===== src/rtl/fetch_pkg.sv =====
// ----------------------------------------------------------------------------
// fetch_pkg
// Shared definitions for the instruction fetch unit: FSM state encoding,
// instruction width and the bubble instruction value.
//
// Build option:
//   FETCH_BOUNDS_CHECK_EN - when defined, fetch addresses beyond the last
//                           word of instruction memory park the unit in FAULT.
//                           When undefined the pc simply wraps.
// ----------------------------------------------------------------------------
package fetch_pkg;

    localparam int INSTR_W = 32;
    localparam logic [INSTR_W-1:0] NOP_INSTR = 32'h0;

`ifdef FETCH_BOUNDS_CHECK_EN
    localparam bit BOUNDS_CHECK_EN = 1'b1;
`else
    localparam bit BOUNDS_CHECK_EN = 1'b0;
`endif

    typedef enum logic [1:0] {
        IDLE  = 2'd0,
        FETCH = 2'd1,
        FAULT = 2'd2
    } fetch_state_e;

endpackage


===== src/rtl/fetch_pc_gen.sv =====
// ----------------------------------------------------------------------------
// fetch_pc_gen
// Purely combinational next-pc selection for fetch_unit: increment, branch
// redirect, hold, and (with FETCH_BOUNDS_CHECK_EN) range check of the
// candidate address. Holds no state.
//
// Ports:
//   state_i          current fetch FSM state
//   pc_i             current pc register
//   stall_i          downstream not ready
//   branch_taken_i   redirect request
//   branch_target_i  redirect byte address (low two bits ignored)
//   pc_d_o           next value for the pc register
//   addr_bad_o       the requested pc update was out of range and rejected
// ----------------------------------------------------------------------------
module fetch_pc_gen
    import fetch_pkg::*;
#(
    parameter int ADDR_W    = 6,
    parameter int MEM_BYTES = 64
) (
    input  fetch_state_e      state_i,
    input  logic [ADDR_W-1:0] pc_i,
    input  logic              stall_i,
    input  logic              branch_taken_i,
    input  logic [ADDR_W-1:0] branch_target_i,
    output logic [ADDR_W-1:0] pc_d_o,
    output logic              addr_bad_o
);

    // Highest legal word address, one bit wider so an increment that carries
    // out of ADDR_W is still seen as out of range.
    localparam logic [ADDR_W:0] LAST_WORD = (ADDR_W+1)'(MEM_BYTES - 4);

    logic [ADDR_W-1:0] target_al;
    logic [ADDR_W:0]   inc_full;
    logic              target_bad;
    logic              inc_bad;

    assign target_al  = branch_target_i & ~ADDR_W'(3);
    assign inc_full   = {1'b0, pc_i} + (ADDR_W+1)'(4);
    assign target_bad = BOUNDS_CHECK_EN && ({1'b0, target_al} > LAST_WORD);
    assign inc_bad    = BOUNDS_CHECK_EN && (inc_full > LAST_WORD);

    always_comb begin
        pc_d_o     = pc_i;
        addr_bad_o = 1'b0;
        case (state_i)
            FETCH: begin
                // Branch wins over stall.
                if (branch_taken_i) begin
                    addr_bad_o = target_bad;
                    if (!target_bad) pc_d_o = target_al;
                end else if (!stall_i) begin
                    addr_bad_o = inc_bad;
                    // Dropping the carry bit gives the modulo-2^ADDR_W wrap.
                    if (!inc_bad) pc_d_o = inc_full[ADDR_W-1:0];
                end
            end
            FAULT: begin
                if (branch_taken_i) begin
                    addr_bad_o = target_bad;
                    if (!target_bad) pc_d_o = target_al;
                end
            end
            default: ;
        endcase
    end

endmodule


===== src/rtl/fetch_unit.sv =====
// ----------------------------------------------------------------------------
// fetch_unit
// Single-issue instruction fetch stage. Presents the pc to a combinational
// instruction memory and registers the returned word toward decode, one
// instruction per cycle, with stall hold and branch redirect.
//
// Build option:
//   FETCH_BOUNDS_CHECK_EN - enables out-of-range detection (FAULT state and
//                           fetch_fault). Undefined: fetch_fault is constant 0.
//
// Ports:
//   clk            system clock, rising edge
//   rst_n          asynchronous active-low reset
//   imem_addr      byte address to instruction memory (= pc register)
//   imem_instr     instruction word returned in the same cycle
//   stall          downstream not ready; hold all state
//   branch_taken   redirect request (beats stall)
//   branch_target  redirect byte address, low two bits forced to 0
//   if_instr       registered instruction to decode
//   if_pc          address of if_instr
//   if_valid       if_instr/if_pc are meaningful
//   fetch_fault    out-of-range fetch detected
// ----------------------------------------------------------------------------
//   state | meaning
//   ------+---------------------------------------------------------------
//   IDLE  | single cycle after reset release, nothing fetched yet
//   FETCH | normal operation, capture imem_instr when not stalled
//   FAULT | pc update was out of range; wait for in-range branch or reset
// ----------------------------------------------------------------------------
module fetch_unit
    import fetch_pkg::*;
#(
    parameter int ADDR_W    = 6,
    parameter int MEM_BYTES = 64,
    parameter int RESET_PC  = 0
) (
    input  logic               clk,
    input  logic               rst_n,
    output logic [ADDR_W-1:0]  imem_addr,
    input  logic [INSTR_W-1:0] imem_instr,
    input  logic               stall,
    input  logic               branch_taken,
    input  logic [ADDR_W-1:0]  branch_target,
    output logic [INSTR_W-1:0] if_instr,
    output logic [ADDR_W-1:0]  if_pc,
    output logic               if_valid,
    output logic               fetch_fault
);

    fetch_state_e       state_q;
    logic [ADDR_W-1:0]  pc_q;
    logic [ADDR_W-1:0]  pc_d;
    logic               addr_bad;
    logic [INSTR_W-1:0] if_instr_q;
    logic [ADDR_W-1:0]  if_pc_q;
    logic               if_valid_q;
    logic               fault_q;

    fetch_pc_gen #(
        .ADDR_W    (ADDR_W),
        .MEM_BYTES (MEM_BYTES)
    ) u_pc_gen (
        .state_i         (state_q),
        .pc_i            (pc_q),
        .stall_i         (stall),
        .branch_taken_i  (branch_taken),
        .branch_target_i (branch_target),
        .pc_d_o          (pc_d),
        .addr_bad_o      (addr_bad)
    );

    always_ff @(posedge clk or negedge rst_n) begin
        if (!rst_n) begin
            state_q    <= IDLE;
            pc_q       <= ADDR_W'(RESET_PC);
            if_instr_q <= NOP_INSTR;
            if_pc_q    <= '0;
            if_valid_q <= 1'b0;
            fault_q    <= 1'b0;
        end else begin
            // pc_gen already folds hold/increment/redirect/reject into pc_d.
            pc_q <= pc_d;
            case (state_q)
                IDLE: begin
                    state_q <= FETCH;
                end
                FETCH: begin
                    if (branch_taken) begin
                        if_valid_q <= 1'b0;
                        if (addr_bad) begin
                            state_q <= FAULT;
                            fault_q <= 1'b1;
                        end
                    end else if (!stall) begin
                        if_instr_q <= imem_instr;
                        if_pc_q    <= pc_q;
                        if_valid_q <= 1'b1;
                        // The last in-range word is still delivered; the
                        // fault flag follows on the next edge.
                        if (addr_bad) state_q <= FAULT;
                    end
                end
                FAULT: begin
                    if (branch_taken && !addr_bad) begin
                        state_q    <= FETCH;
                        fault_q    <= 1'b0;
                        if_valid_q <= 1'b0;
                    end else begin
                        fault_q <= 1'b1;
                        if (branch_taken || !stall) if_valid_q <= 1'b0;
                    end
                end
                default: begin
                    state_q <= IDLE;
                end
            endcase
        end
    end

    assign imem_addr   = pc_q;
    assign if_instr    = if_instr_q;
    assign if_pc       = if_pc_q;
    assign if_valid    = if_valid_q;
    assign fetch_fault = fault_q & BOUNDS_CHECK_EN;

endmodule


===== config.mk =====
export PLATFORM = asap7
export DESIGN_NAME = fetch_unit
export DESIGN_NICKNAME = d
export VERILOG_FILES = /design/src/rtl/fetch_pkg.sv /design/src/rtl/fetch_pc_gen.sv /design/src/rtl/fetch_unit.sv
export SDC_FILE = /design/constraint.sdc
export NUM_CORES = 1
export LEC_CHECK = 0
export BUFFER_PORTS_ARGS = -buffer_cell BUFx2_ASAP7_75t_R
export CAP_MARGIN = 30
export CORE_AREA = 1.5 1.5 13.3 7.7
export CORNER = BC
export DETAILED_ROUTE_END_ITERATION = 7
export DIE_AREA = 0 0 14.8 9.2
export PLACE_DENSITY = 0.8
export SETUP_SLACK_MARGIN = 40.0
export SLEW_MARGIN = 20
export SYNTH_ARGS = -nofsm -noshare
export SYNTH_HDL_FRONTEND = slang
export SYNTH_HIERARCHICAL = 1
export SYNTH_MINIMUM_KEEP_SIZE = 0
export SYNTH_SLANG_ARGS = --single-unit

===== constraint.sdc =====
# times in ps, capacitances in fF
create_clock -name clk -period 266 [get_ports clk]
set_clock_uncertainty 5 [all_clocks]
set_input_delay 53.2 -clock clk [delete_from_list [all_inputs] [get_ports clk]]
set_output_delay 53.2 -clock clk [all_outputs]
set_load 2 [all_outputs]

==> summary.txt, run 1 <==
STA
  • Final period utilization: between 70% and 80%
  • Setup TNS: 0 ps
  • Worst Max-Slew Pin Slew: 164.5 ps
  • RSZ-0062 raised after global routing: no
  • Fin crit period: roughly 210 ps
  • Hold Fails Final Rpt: 0
  • Slew Limit Fails: 0
  • Upper clock frequency limit: 4751 MHz
  • Relative slew slack: 48.59%
  • Final setup vio count: 0

Critical path
  • CP Capture Type: flip-flop
  • Critical path class: reg2reg
  • CP max FO: 45
  • CP Launch Type: flip-flop
  • Worst EP arrival: 235 ps
  • CP Data Required Time: 291 ps

Global routing
  • Grt ovf: 0
  • GRT Resource Usage Total: 7.337%
  • Vias in the first global route: 2471
  • Largest net degree at the start of global routing: 48
  • First-pass GRT wire length: 1278 um

Floorplanning
  • # IOs: just under 90
  • Core ar.: 69.93 um2
  • Die X: 14.80 um
  • Starting Density: 50.31%
  • Die H: between 9 and 10 um
  • Die area: 136.2 um2
  • Std cell rows: 22

Synthesis
  • Register area share after synthesis: between 50% and 60%
  • Seq cells post-synth: 47
  • Synth Flop Type: DFFASRHQNx1
  • Async set-or-reset flop fraction in the synthesized netlist: 100.0%
  • Yosys warns: 33
  • Yosys cell types: 35
  • Synthesized area per cell: 0.1436 um2
  • Area of the mapped netlist: 35.18 um2
  • Synth area leaders: DFFASRHQNx1 (51%), AND4x1 (9.6%), AO21x2 (7.0%), INVx1 (6.6%), BUFx6f (2.9%)
  • Area leader, netlist: DFFASRHQNx1
  • Synthesized instance count: 245
  • Synth top area share: between 50% and 60%

Layout
  • Area Growth Syn to Fin: 24.70%
  • Inserted Diodes: 0
  • NumNets Final: about 400
  • Final instance area: between 40 and 50 um2
  • Share of post-route cells with drive strength above 1: about two fifths
  • Fillers: 373

Power and ir drop
  • Post-layout power: 1.383 mW
  • Pwr Density: ~32000 nW/um2
  • Leakage: 19.80 nW
  • VDD IR max: 8922 uV

Clock network
  • Clk buf depth: 2
  • Num CTS Buffers: 5
  • Reg clk slew, reported paths: 20 ps
  • Num Clock Sinks: 47
  • Root buf cell: BUFx4
  • Number of instances resized during post-cts repair: 0
  • Worst-Skew Late Latency: about 43 ps
  • Post-CTS Repair Setup Buffers: 0
  • Hold Buf Count CTS: 0
  • H-tree Lvls: 2
  • CTS tree: built

Run status
  • Status: complete, no violations

Detailed routing
  • Drt first pass iters: 4
  • Post-route ant nets: 0
  • Routed len/inst: 1.993 um
  • # DRC: 0
  • Vias post-DR: 2784
  • 1st-iter DRT viols: 90
  • Number of vias per cell: slightly below 7
  • Final WL: 815 um

Place
  • Final GP Congestion: 0.5530
  • HPWL after DPL: 588.5 um
  • Port-buffer cells: between 80 and 90
  • Dpl cell area: 42.95 um2

Min path
  • Hold Path Class: in2reg

Flow run
  • Max-Cap Viols: 0
==> per-layer routing <==
| metal | global-route usage, % | share of wire (%) | wire length, um | vias to the layer above |
|---|---|---|---|---|
| M6 | 0 | 0 | 0 | 0 |
| M2 | 18.04 | 41 | 333 | 1494 |
| M5 | 2.211 | 3.8 | 31 | 0 |
| M7 | 0 | 0 | 0 | - |
| M3 | 11.46 | 40 | 325 | 225 |
| M1 | - | - | - | 1023 |
| M4 | 4.926 | 15 | 124 | 42 |
==> state kept, by name, indices dropped and copies added (netlist names) <==
register,count
imem_addr,6
if_pc,6
if_instr,32
state_q,2
if_valid,1
==> worst paths after layout <==
| kind | startpoint | to | slack [ps] | cells past startpoint |
|---|---|---|---|---|
| hold reg to reg | if_pc[4]$_DFFE_PN0P_ | if_pc[4]$_DFFE_PN0P_ | 35 | 1 |
| min in group asynchronous | rst_n | if_pc[5]$_DFFE_PN0P_ | 28 | 1 |
| setup reg to reg | state_q[0]$_DFFE_PN0P_ | imem_addr[2]$_DFF_PN0_ | 56 | 5 |
| max in group asynchronous | rst_n | if_instr[15]$_DFFE_PN0P_ | 190 | 1 |
| setup / recovery | state_q[0]$_DFFE_PN0P_ | imem_addr[2]$_DFF_PN0_ | 56 | 5 |
| hold / removal | branch_target[3] | imem_addr[3]$_DFF_PN0_ | 20 | 2 |
==> per-stage QoR <==
step / setup slack (ps) / instances / hold WS, ps / util (%)
floorplan: 49.27 / 291 / 31.30 / -
global route: 50.90 / 409 / 18.34 / 62.74
detailed placement: 60.51 / 402 / 34.74 / 61.43
CTS: 56.34 / 409 / 18.97 / 62.74
global placement: 60.88 / 402 / 34.23 / 61.43
finish: 55.54 / 409 / 19.72 / 62.74
==> cell type report <==
cell class	count	area [um2]	area share, %
timing repair buffer	87	6.503	14.82
clock buffer	7	0.9185	2.094
inverter	56	2.508	5.716
multi-input combinational	119	12.70	28.95
tie	49	2.143	4.885
sequential	47	17.82	40.61
tap	44	1.283	2.925
==> power by group <==
group          switching, mW  total (mW)  leakage, nW  internal, mW
Combinational          0.372       0.705         13.6         0.333
Sequential            0.0591       0.506         5.45         0.447
Clock                 0.0839       0.171        0.761        0.0875
Total                  0.515        1.38         19.8         0.868
==> worst max-delay path: stages, from the launching register on <==
cell	delay [ps]
DFFASRHQNx1	65
INVx2	16
BUFx6f	25
XOR2x2	31
NAND2x1	17
OA222x2	32
==> kinds of logic after synthesis <==
group | Yosys count | share of synthesized area [%]
flops | 47 | 50.64
xor+xnor | 1 | 0.4559
simple gates | 62 | 18.19
compound gates | 56 | 17.45
buf+inv | 76 | 12.89
other cells | 3 | 0.3730
==> placed cells by master, fill, tap and decap left out, types with 2 or more instances in the layout <==
| cell type | n |
|---|---|
| OA222x2 | 4 |
| BUFx4 | 5 |
| AOI21x1 | 6 |
| AND5x1 | 2 |
| NAND2x1 | 2 |
| BUFx2 | 84 |
| OR2x2 | 2 |
| OR5x1 | 6 |
| TIEHIx1 | 47 |
| OA21x2 | 9 |
| INVx2 | 2 |
| BUFx6f | 2 |
| AND4x1 | 33 |
| AO21x1 | 7 |
| AO21x2 | 24 |
| AO22x1 | 2 |
| OR4x1 | 2 |
| DFFASRHQNx1 | 47 |
| INVx1 | 53 |
| OA211x2 | 2 |
| AND2x2 | 4 |
| TIELOx1 | 2 |
| AND4x2 | 2 |
| AND3x1 | 3 |
==> Yosys cell counts, drive strengths merged, types with 2 or more instances <==
cell and instances:
INV 56, OR4 3, AOI21 6, OA211 2, NOR2 2, OA222 4
TIELO 2, OA21 9, AND2 5, AO21 31, AND4 35, AND5 2
AND3 3, BUF 20, OR5 6, DFFASRHQN 47, NAND2 2, OR2 3
AO22 2
Note: power is estimated with default switching activity, not from simulation.
==> run 2, diff against run 1 <==
--- a/config.mk
+++ b/config.mk
@@ -7,11 +7,11 @@
 export LEC_CHECK = 0
 export BUFFER_PORTS_ARGS = -buffer_cell BUFx2_ASAP7_75t_R
 export CAP_MARGIN = 30
-export CORE_AREA = 1.5 1.5 13.3 7.7
+export CORE_AREA = 1.5 1.5 13.9 8
 export CORNER = BC
 export DETAILED_ROUTE_END_ITERATION = 7
-export DIE_AREA = 0 0 14.8 9.2
-export PLACE_DENSITY = 0.8
+export DIE_AREA = 0 0 15.4 9.5
+export PLACE_DENSITY = 0.76
 export SETUP_SLACK_MARGIN = 40.0
 export SLEW_MARGIN = 20
 export SYNTH_ARGS = -nofsm -noshare
==> constraint.sdc (replaced) <==
# times in ps, capacitances in fF
create_clock -name clk -period 170 [get_ports clk]
set_clock_uncertainty 5 [all_clocks]
set_input_delay 34 -clock clk [delete_from_list [all_inputs] [get_ports clk]]
set_output_delay 34 -clock clk [all_outputs]
set_load 2 [all_outputs]
==> summary.txt, run 2 (synthesis results as in run 1) <==
Global routing
  • Grt ovf: 0
  • Largest net degree at the start of global routing: 20
  • Vias in the first global route: slightly below 3000
  • First-pass GRT wire length: 1553 um
  • GRT Resource Usage Total: under 10%

Detailed routing
  • Post-route ant nets: 0
  • M2 WL: 404 um
  • Drt first pass iters: 2
  • 1st-iter DRT viols: slightly below 80
  • Routed len/inst: 2.128 um
  • Vias post-DR: 3236
  • # DRC: 0
  • Routed M4 length: 164 um
  • Final WL: 1032 um
  • Number of vias per cell: 6.672
  • M3 WL: 422 um

Flow run
  • Max-Cap Viols: 0

Place
  • Dpl cell area: about 45 um2
  • Port-buffer cells: 84
  • Final GP Congestion: between 0.5 and 0.6
  • HPWL after DPL: between 600 and 700 um

Layout
  • Inserted Diodes: 0
  • Final instance area: 54.68 um2
  • Commonest non-fill, non-tap cell in the layout: BUFx3
  • Max reg flops: 32
  • Most frequent cells in the layout: BUFx3 (84), INVx1 (48), DFFASRHQNx1 (47), TIEHIx1 (47), BUFx2 (43)
  • Area Growth Syn to Fin: 55.41%
  • NumNets Final: 480
  • Share of post-route cells with drive strength above 1: a little over half

STA
  • Hold Fails Final Rpt: 0
  • Worst Max-Slew Pin Slew: 61.05 ps
  • Relative slew slack: around four fifths
  • Final setup vio count: 3
  • Slew Limit Fails: 0
  • RSZ-0062 raised after global routing: yes
  • Final period utilization: 102.7%
  • Upper clock frequency limit: 5728 MHz
  • Setup ws final: -4.593 ps
  • Fin crit period: between 150 and 200 ps

Power and ir drop
  • Pint: 1.922 mW
  • Clk pwr share: roughly a tenth
  • Flop pwr share: 26.8%
  • Leakage: around 31 nW
  • VDD IR max: between 15000 and 20000 uV
  • Pwr Density: 53220 nW/um2
  • Switching share of power: between 30% and 40%
  • Post-layout power: 2.910 mW
  • P_sw: 0.9873 mW
  • Comb pwr share: 63.6%

Clock network
  • Root buf cell: BUFx4
  • CTS tree: built
  • Clk buf depth: 2
  • Num CTS Buffers: 5
  • Reg clk slew, reported paths: 20 ps
  • H-tree Lvls: 2
  • Num Clock Sinks: 47
  • Worst-Skew Late Latency: 43 ps

Critical path
  • Worst R2R End: imem_addr[5]$_DFF_PN0_
  • CP Data Required Time: slightly below 200 ps
  • Critical path class: reg2reg
  • Crit path largest cell delay: roughly 45 ps
  • Critical R2R Launch: state_q[0]$_DFFE_PN0P_
  • Worst EP arrival: ~200 ps
  • CP max FO: 3
  • CP Capture Type: flip-flop
  • CP Launch Type: flip-flop
  • R2r setup slk: -5 ps
  • CP max-delay cell: DFFASRHQNx1
  • Worst path cell trace: BUFx3 -> INVx6 -> AND2x4 -> AND5x2 -> OA222x2 -> AND4x2
  • R2R cell count: 6

Run status
  • Failing checks: negative setup slack
  • Status: finished, violations left

Floorplanning
  • Die area: 146.3 um2
  • Core ar.: roughly 77 um2
  • Std cell rows: 23
  • Starting Density: 45.81%
  • Die H: 9.500 um
  • # IOs: 88
  • Die X: 15.40 um

Min path
  • Hold Path Class: in2async
[run 2: worst max-delay path, delay by kind of cell (launching register included)]
family                 cells  cell delay [ps]
and+or+nand+nor            3               59
DFF                        1               45
AOI/OAI and AO/OA          1               25
buffers and inverters      2               27
[run 2: routing by layer]
layer	vias up	share of wire, %	track usage [%]
M7	-	0	0
M6	0	0	0
M2	1715	39	19.87
M3	306	41	14.13
M4	45	16	5.097
M5	0	4.0	2.291
M1	1170	-	-
[run 2: worst max-delay path by stage]
| stage | from | end | slack [ps] | cells past startpoint |
|---|---|---|---|---|
| floorplan | state_q[0]$_DFFE_PN0P_ | imem_addr[5]$_DFF_PN0_ | -32 | 8 |
| global placement | state_q[0]$_DFFE_PN0P_ | imem_addr[5]$_DFF_PN0_ | -0.9 | 6 |
| detailed placement | state_q[0]$_DFFE_PN0P_ | imem_addr[5]$_DFF_PN0_ | -2 | 5 |
| CTS | imem_addr[4]$_DFF_PN0_ | imem_addr[4] | -2 | 3 |
| global route | imem_addr[4]$_DFF_PN0_ | imem_addr[4] | -8 | 3 |
| finish | state_q[0]$_DFFE_PN0P_ | imem_addr[5]$_DFF_PN0_ | -5 | 6 |
[run 2: repair_timing]
| item | in CTS | in global routing |
|---|---|---|
| setup endpoints to repair | 92 | 92 |
| setup buffers | 33 | 10 |
| gates cloned | 10 | 2 |
| endpoints found under the hold margin | 16 | 0 |
| resized for setup | 90 | 13 |
| pin swaps | 18 | 14 |
| hold buffers | 3 | 0 |
[run 2: power by group through the flow]
stage,sequential [mW],combinational [mW],clock (mW)
after global placement,0.798,1.17,0
final,0.781,1.85,0.277
after global routing,0.791,1.91,0.290
after CTS,0.780,1.72,0.278
after detailed placement,0.802,1.18,0
after floorplan,0.785,0.882,0
[run 2: metrics by stage]
step                      setup WS (ps)  TNS (ps)  hold WS, ps  std cells  utilization (%)
final                            -4.593    -9.906       0.7013        485            71.20
after global routing             -7.533    -23.81       0.5039        485            71.20
after CTS                        -1.564    -3.085        1.904        473            69.09
after detailed placement         -1.618    -2.701        34.56        419            58.27
after global placement          -0.9189    -1.513        34.63        419            58.27
after floorplan                  -31.97    -45.60        12.10        291                -
[run 2: cell type report]
| class | instances | area [um2] |
|---|---|---|
| clock buffer | 7 | 0.9185 |
| clock inverter | 1 | 0.07290 |
| fill | 389 | 22.12 |
| inverter | 56 | 2.654 |
| multi-input combinational | 119 | 13.22 |
| sequential | 47 | 17.82 |
| tap | 46 | 1.341 |
| tie | 49 | 2.143 |
| timing repair buffer | 160 | 16.50 |
==> run 3, diff against run 2 <==
--- a/config.mk
+++ b/config.mk
@@ -7,10 +7,10 @@
 export LEC_CHECK = 0
 export BUFFER_PORTS_ARGS = -buffer_cell BUFx2_ASAP7_75t_R
 export CAP_MARGIN = 30
-export CORE_AREA = 1.5 1.5 13.9 8
+export CORE_AREA = 1 1 13.4 7.5
 export CORNER = BC
 export DETAILED_ROUTE_END_ITERATION = 7
-export DIE_AREA = 0 0 15.4 9.5
+export DIE_AREA = 0 0 14.4 8.5
 export PLACE_DENSITY = 0.76
 export SETUP_SLACK_MARGIN = 40.0
 export SLEW_MARGIN = 20
==> summary.txt, run 3 (synthesis results as in run 1) <==
Layout
  • Inserted Diodes: 0
  • Area of the multi-input gates: 13.05 um2
  • Area Growth Syn to Fin: 47.24%
  • Share of post-route cells with drive strength above 1: approximately half
  • Fillers: a little over 400
  • Reg area: 17.82 um2
  • Core Util, Final: 67.46%
  • Max reg flops: 32
  • NumNets Final: 467
  • Most frequent cells in the layout: BUFx3 (83), INVx1 (49), DFFASRHQNx1 (47), TIEHIx1 (47), BUFx2 (43)
  • Commonest non-fill, non-tap cell in the layout: BUFx3

Floorplanning
  • Die H: 8.500 um
  • Std cell rows: 23
  • # IOs: 88
  • Starting Density: between 40% and 50%
  • Die area: 122.4 um2
  • Core ar.: 76.79 um2
  • Die X: 14.40 um

Critical path
  • CP Launch Type: flip-flop
  • CP Capture Type: output pin
  • R2R cell count: 6
  • CP Data Required Time: 131 ps
  • R2r setup slk: -0.6 ps
  • Worst EP arrival: 133 ps
  • Critical path class: reg2out
  • CP max FO: 3

Detailed routing
  • Drt first pass iters: 4
  • # DRC: 0
  • Number of vias per cell: 6.525
  • Post-route ant nets: 0
  • M2 WL: 368 um
  • 1st-iter DRT viols: 57
  • Routed len/inst: about 1.9 um
  • M3 WL: 373 um
  • Final WL: 889 um
  • Vias post-DR: a little over 3000
  • Routed M4 length: approximately 120 um

Min path
  • Hold Path Class: in2reg
  • Cells on Worst Hold Path: 2

STA
  • Hold Fails Final Rpt: 0
  • Final setup vio count: 2
  • Final period utilization: 101.1%
  • Fin crit period: 171.8 ps
  • RSZ-0062 raised after global routing: yes
  • Slew Limit Fails: 0
  • Upper clock frequency limit: 5821 MHz
  • Relative slew slack: about 72%
  • Worst Max-Slew Pin Slew: 88.18 ps
  • Setup ws final: -1.804 ps

Clock network
  • Num CTS Buffers: 5
  • Clk buf depth: 2
  • Num Clock Sinks: 47
  • H-tree Lvls: 2
  • Worst-Skew Late Latency: 42 ps
  • Reg clk slew, reported paths: 21 ps
  • CTS tree: built
  • Root buf cell: BUFx4

Place
  • HPWL after DPL: 581.1 um
  • Port-buffer cells: 84
  • Final GP Congestion: approximately 0.55
  • Dpl ws: -5.199 ps

Global routing
  • Grt ovf: 0
  • First-pass GRT wire length: 1357 um
  • Vias in the first global route: roughly 2800
  • Largest net degree at the start of global routing: 48
  • GRT Resource Usage Total: between 8 and 9%

Power and ir drop
  • Pwr Density: roughly 52000 nW/um2
  • Leakage: 27.79 nW
  • VDD IR max: 18150 uV

Run status
  • Status: finished, violations left
  • Failing checks: negative setup slack

Flow run
  • Max-Cap Viols: 0
run 3: changes by cell type in the layout (fill, tap and decap cells not counted), sizes merged:
cell / delta
BUF: -13
run 3: worst paths after layout:
kind                                              from                        to
worst max-delay path            imem_addr[3]$_DFF_PN0_              imem_addr[3]
worst min-delay path                  branch_target[4]    imem_addr[4]$_DFF_PN0_
worst max register to register  imem_addr[3]$_DFF_PN0_    imem_addr[4]$_DFF_PN0_
worst min register to register    if_pc[1]$_DFFE_PN0P_      if_pc[1]$_DFFE_PN0P_
max in group asynchronous                        rst_n  if_instr[16]$_DFFE_PN0P_
min in group asynchronous                        rst_n      if_pc[5]$_DFFE_PN0P_
run 3: what timing repair did:
| item | 4_1_cts | 5_1_grt |
|---|---|---|
| hold buffers | 2 | 1 |
| endpoints found under the hold margin | 11 | 1 |
| pin swaps | 17 | 5 |
| endpoints found under the setup margin | 92 | 92 |
| setup buffers | 26 | 13 |
| gates cloned | 4 | 2 |
| resized for setup | 68 | 10 |
run 3: area by class of cell:
cell class / count / share of cell area [%]
clock buffer: 7 / 1.576
clock inverter: 1 / 0.1689
inverter: 56 / 5.066
multi-input combinational: 119 / 25.19
sequential: 47 / 34.39
tap: 46 / 2.589
tie: 49 / 4.137
timing repair buffer: 147 / 26.88
run 3: routing by layer:
metal  GRT usage [%]  part of all wire (%)
M2             21.39                    41
M3             15.28                    42
M4             4.556                    13
M5             1.818                   3.0
M6                 0                     0
M7                 0                     0
run 3: metrics by stage:
step | hold WS, ps | total power, mW | instance area [um2] | setup TNS, ps | cells
after detailed placement | 34.67 | 1.963 | 44.54 | -5.199 | 416
after CTS | 0.5442 | 2.574 | 50.05 | -0.2086 | 456
final | 2.665 | 2.698 | 51.80 | -2.370 | 472
after floorplan | 12.10 | 1.667 | 37.73 | -45.60 | 291
after global routing | 1.998 | 2.782 | 51.80 | -13.48 | 472
after global placement | 34.39 | 1.950 | 44.54 | -2.819 | 416
run 3: worst max-delay path: stages (launching register included):
cell and delay (ps):
DFFASRHQNx1 49, INVx2 13, BUFx6f 15, BUFx6f 11
run 3: power breakdown:
| group | total, mW | switching, mW | internal [mW] |
|---|---|---|---|
| Clock | 0.262 | 0.140 | 0.122 |
| Sequential | 0.784 | 0.0850 | 0.699 |
| Combinational | 1.65 | 0.706 | 0.946 |
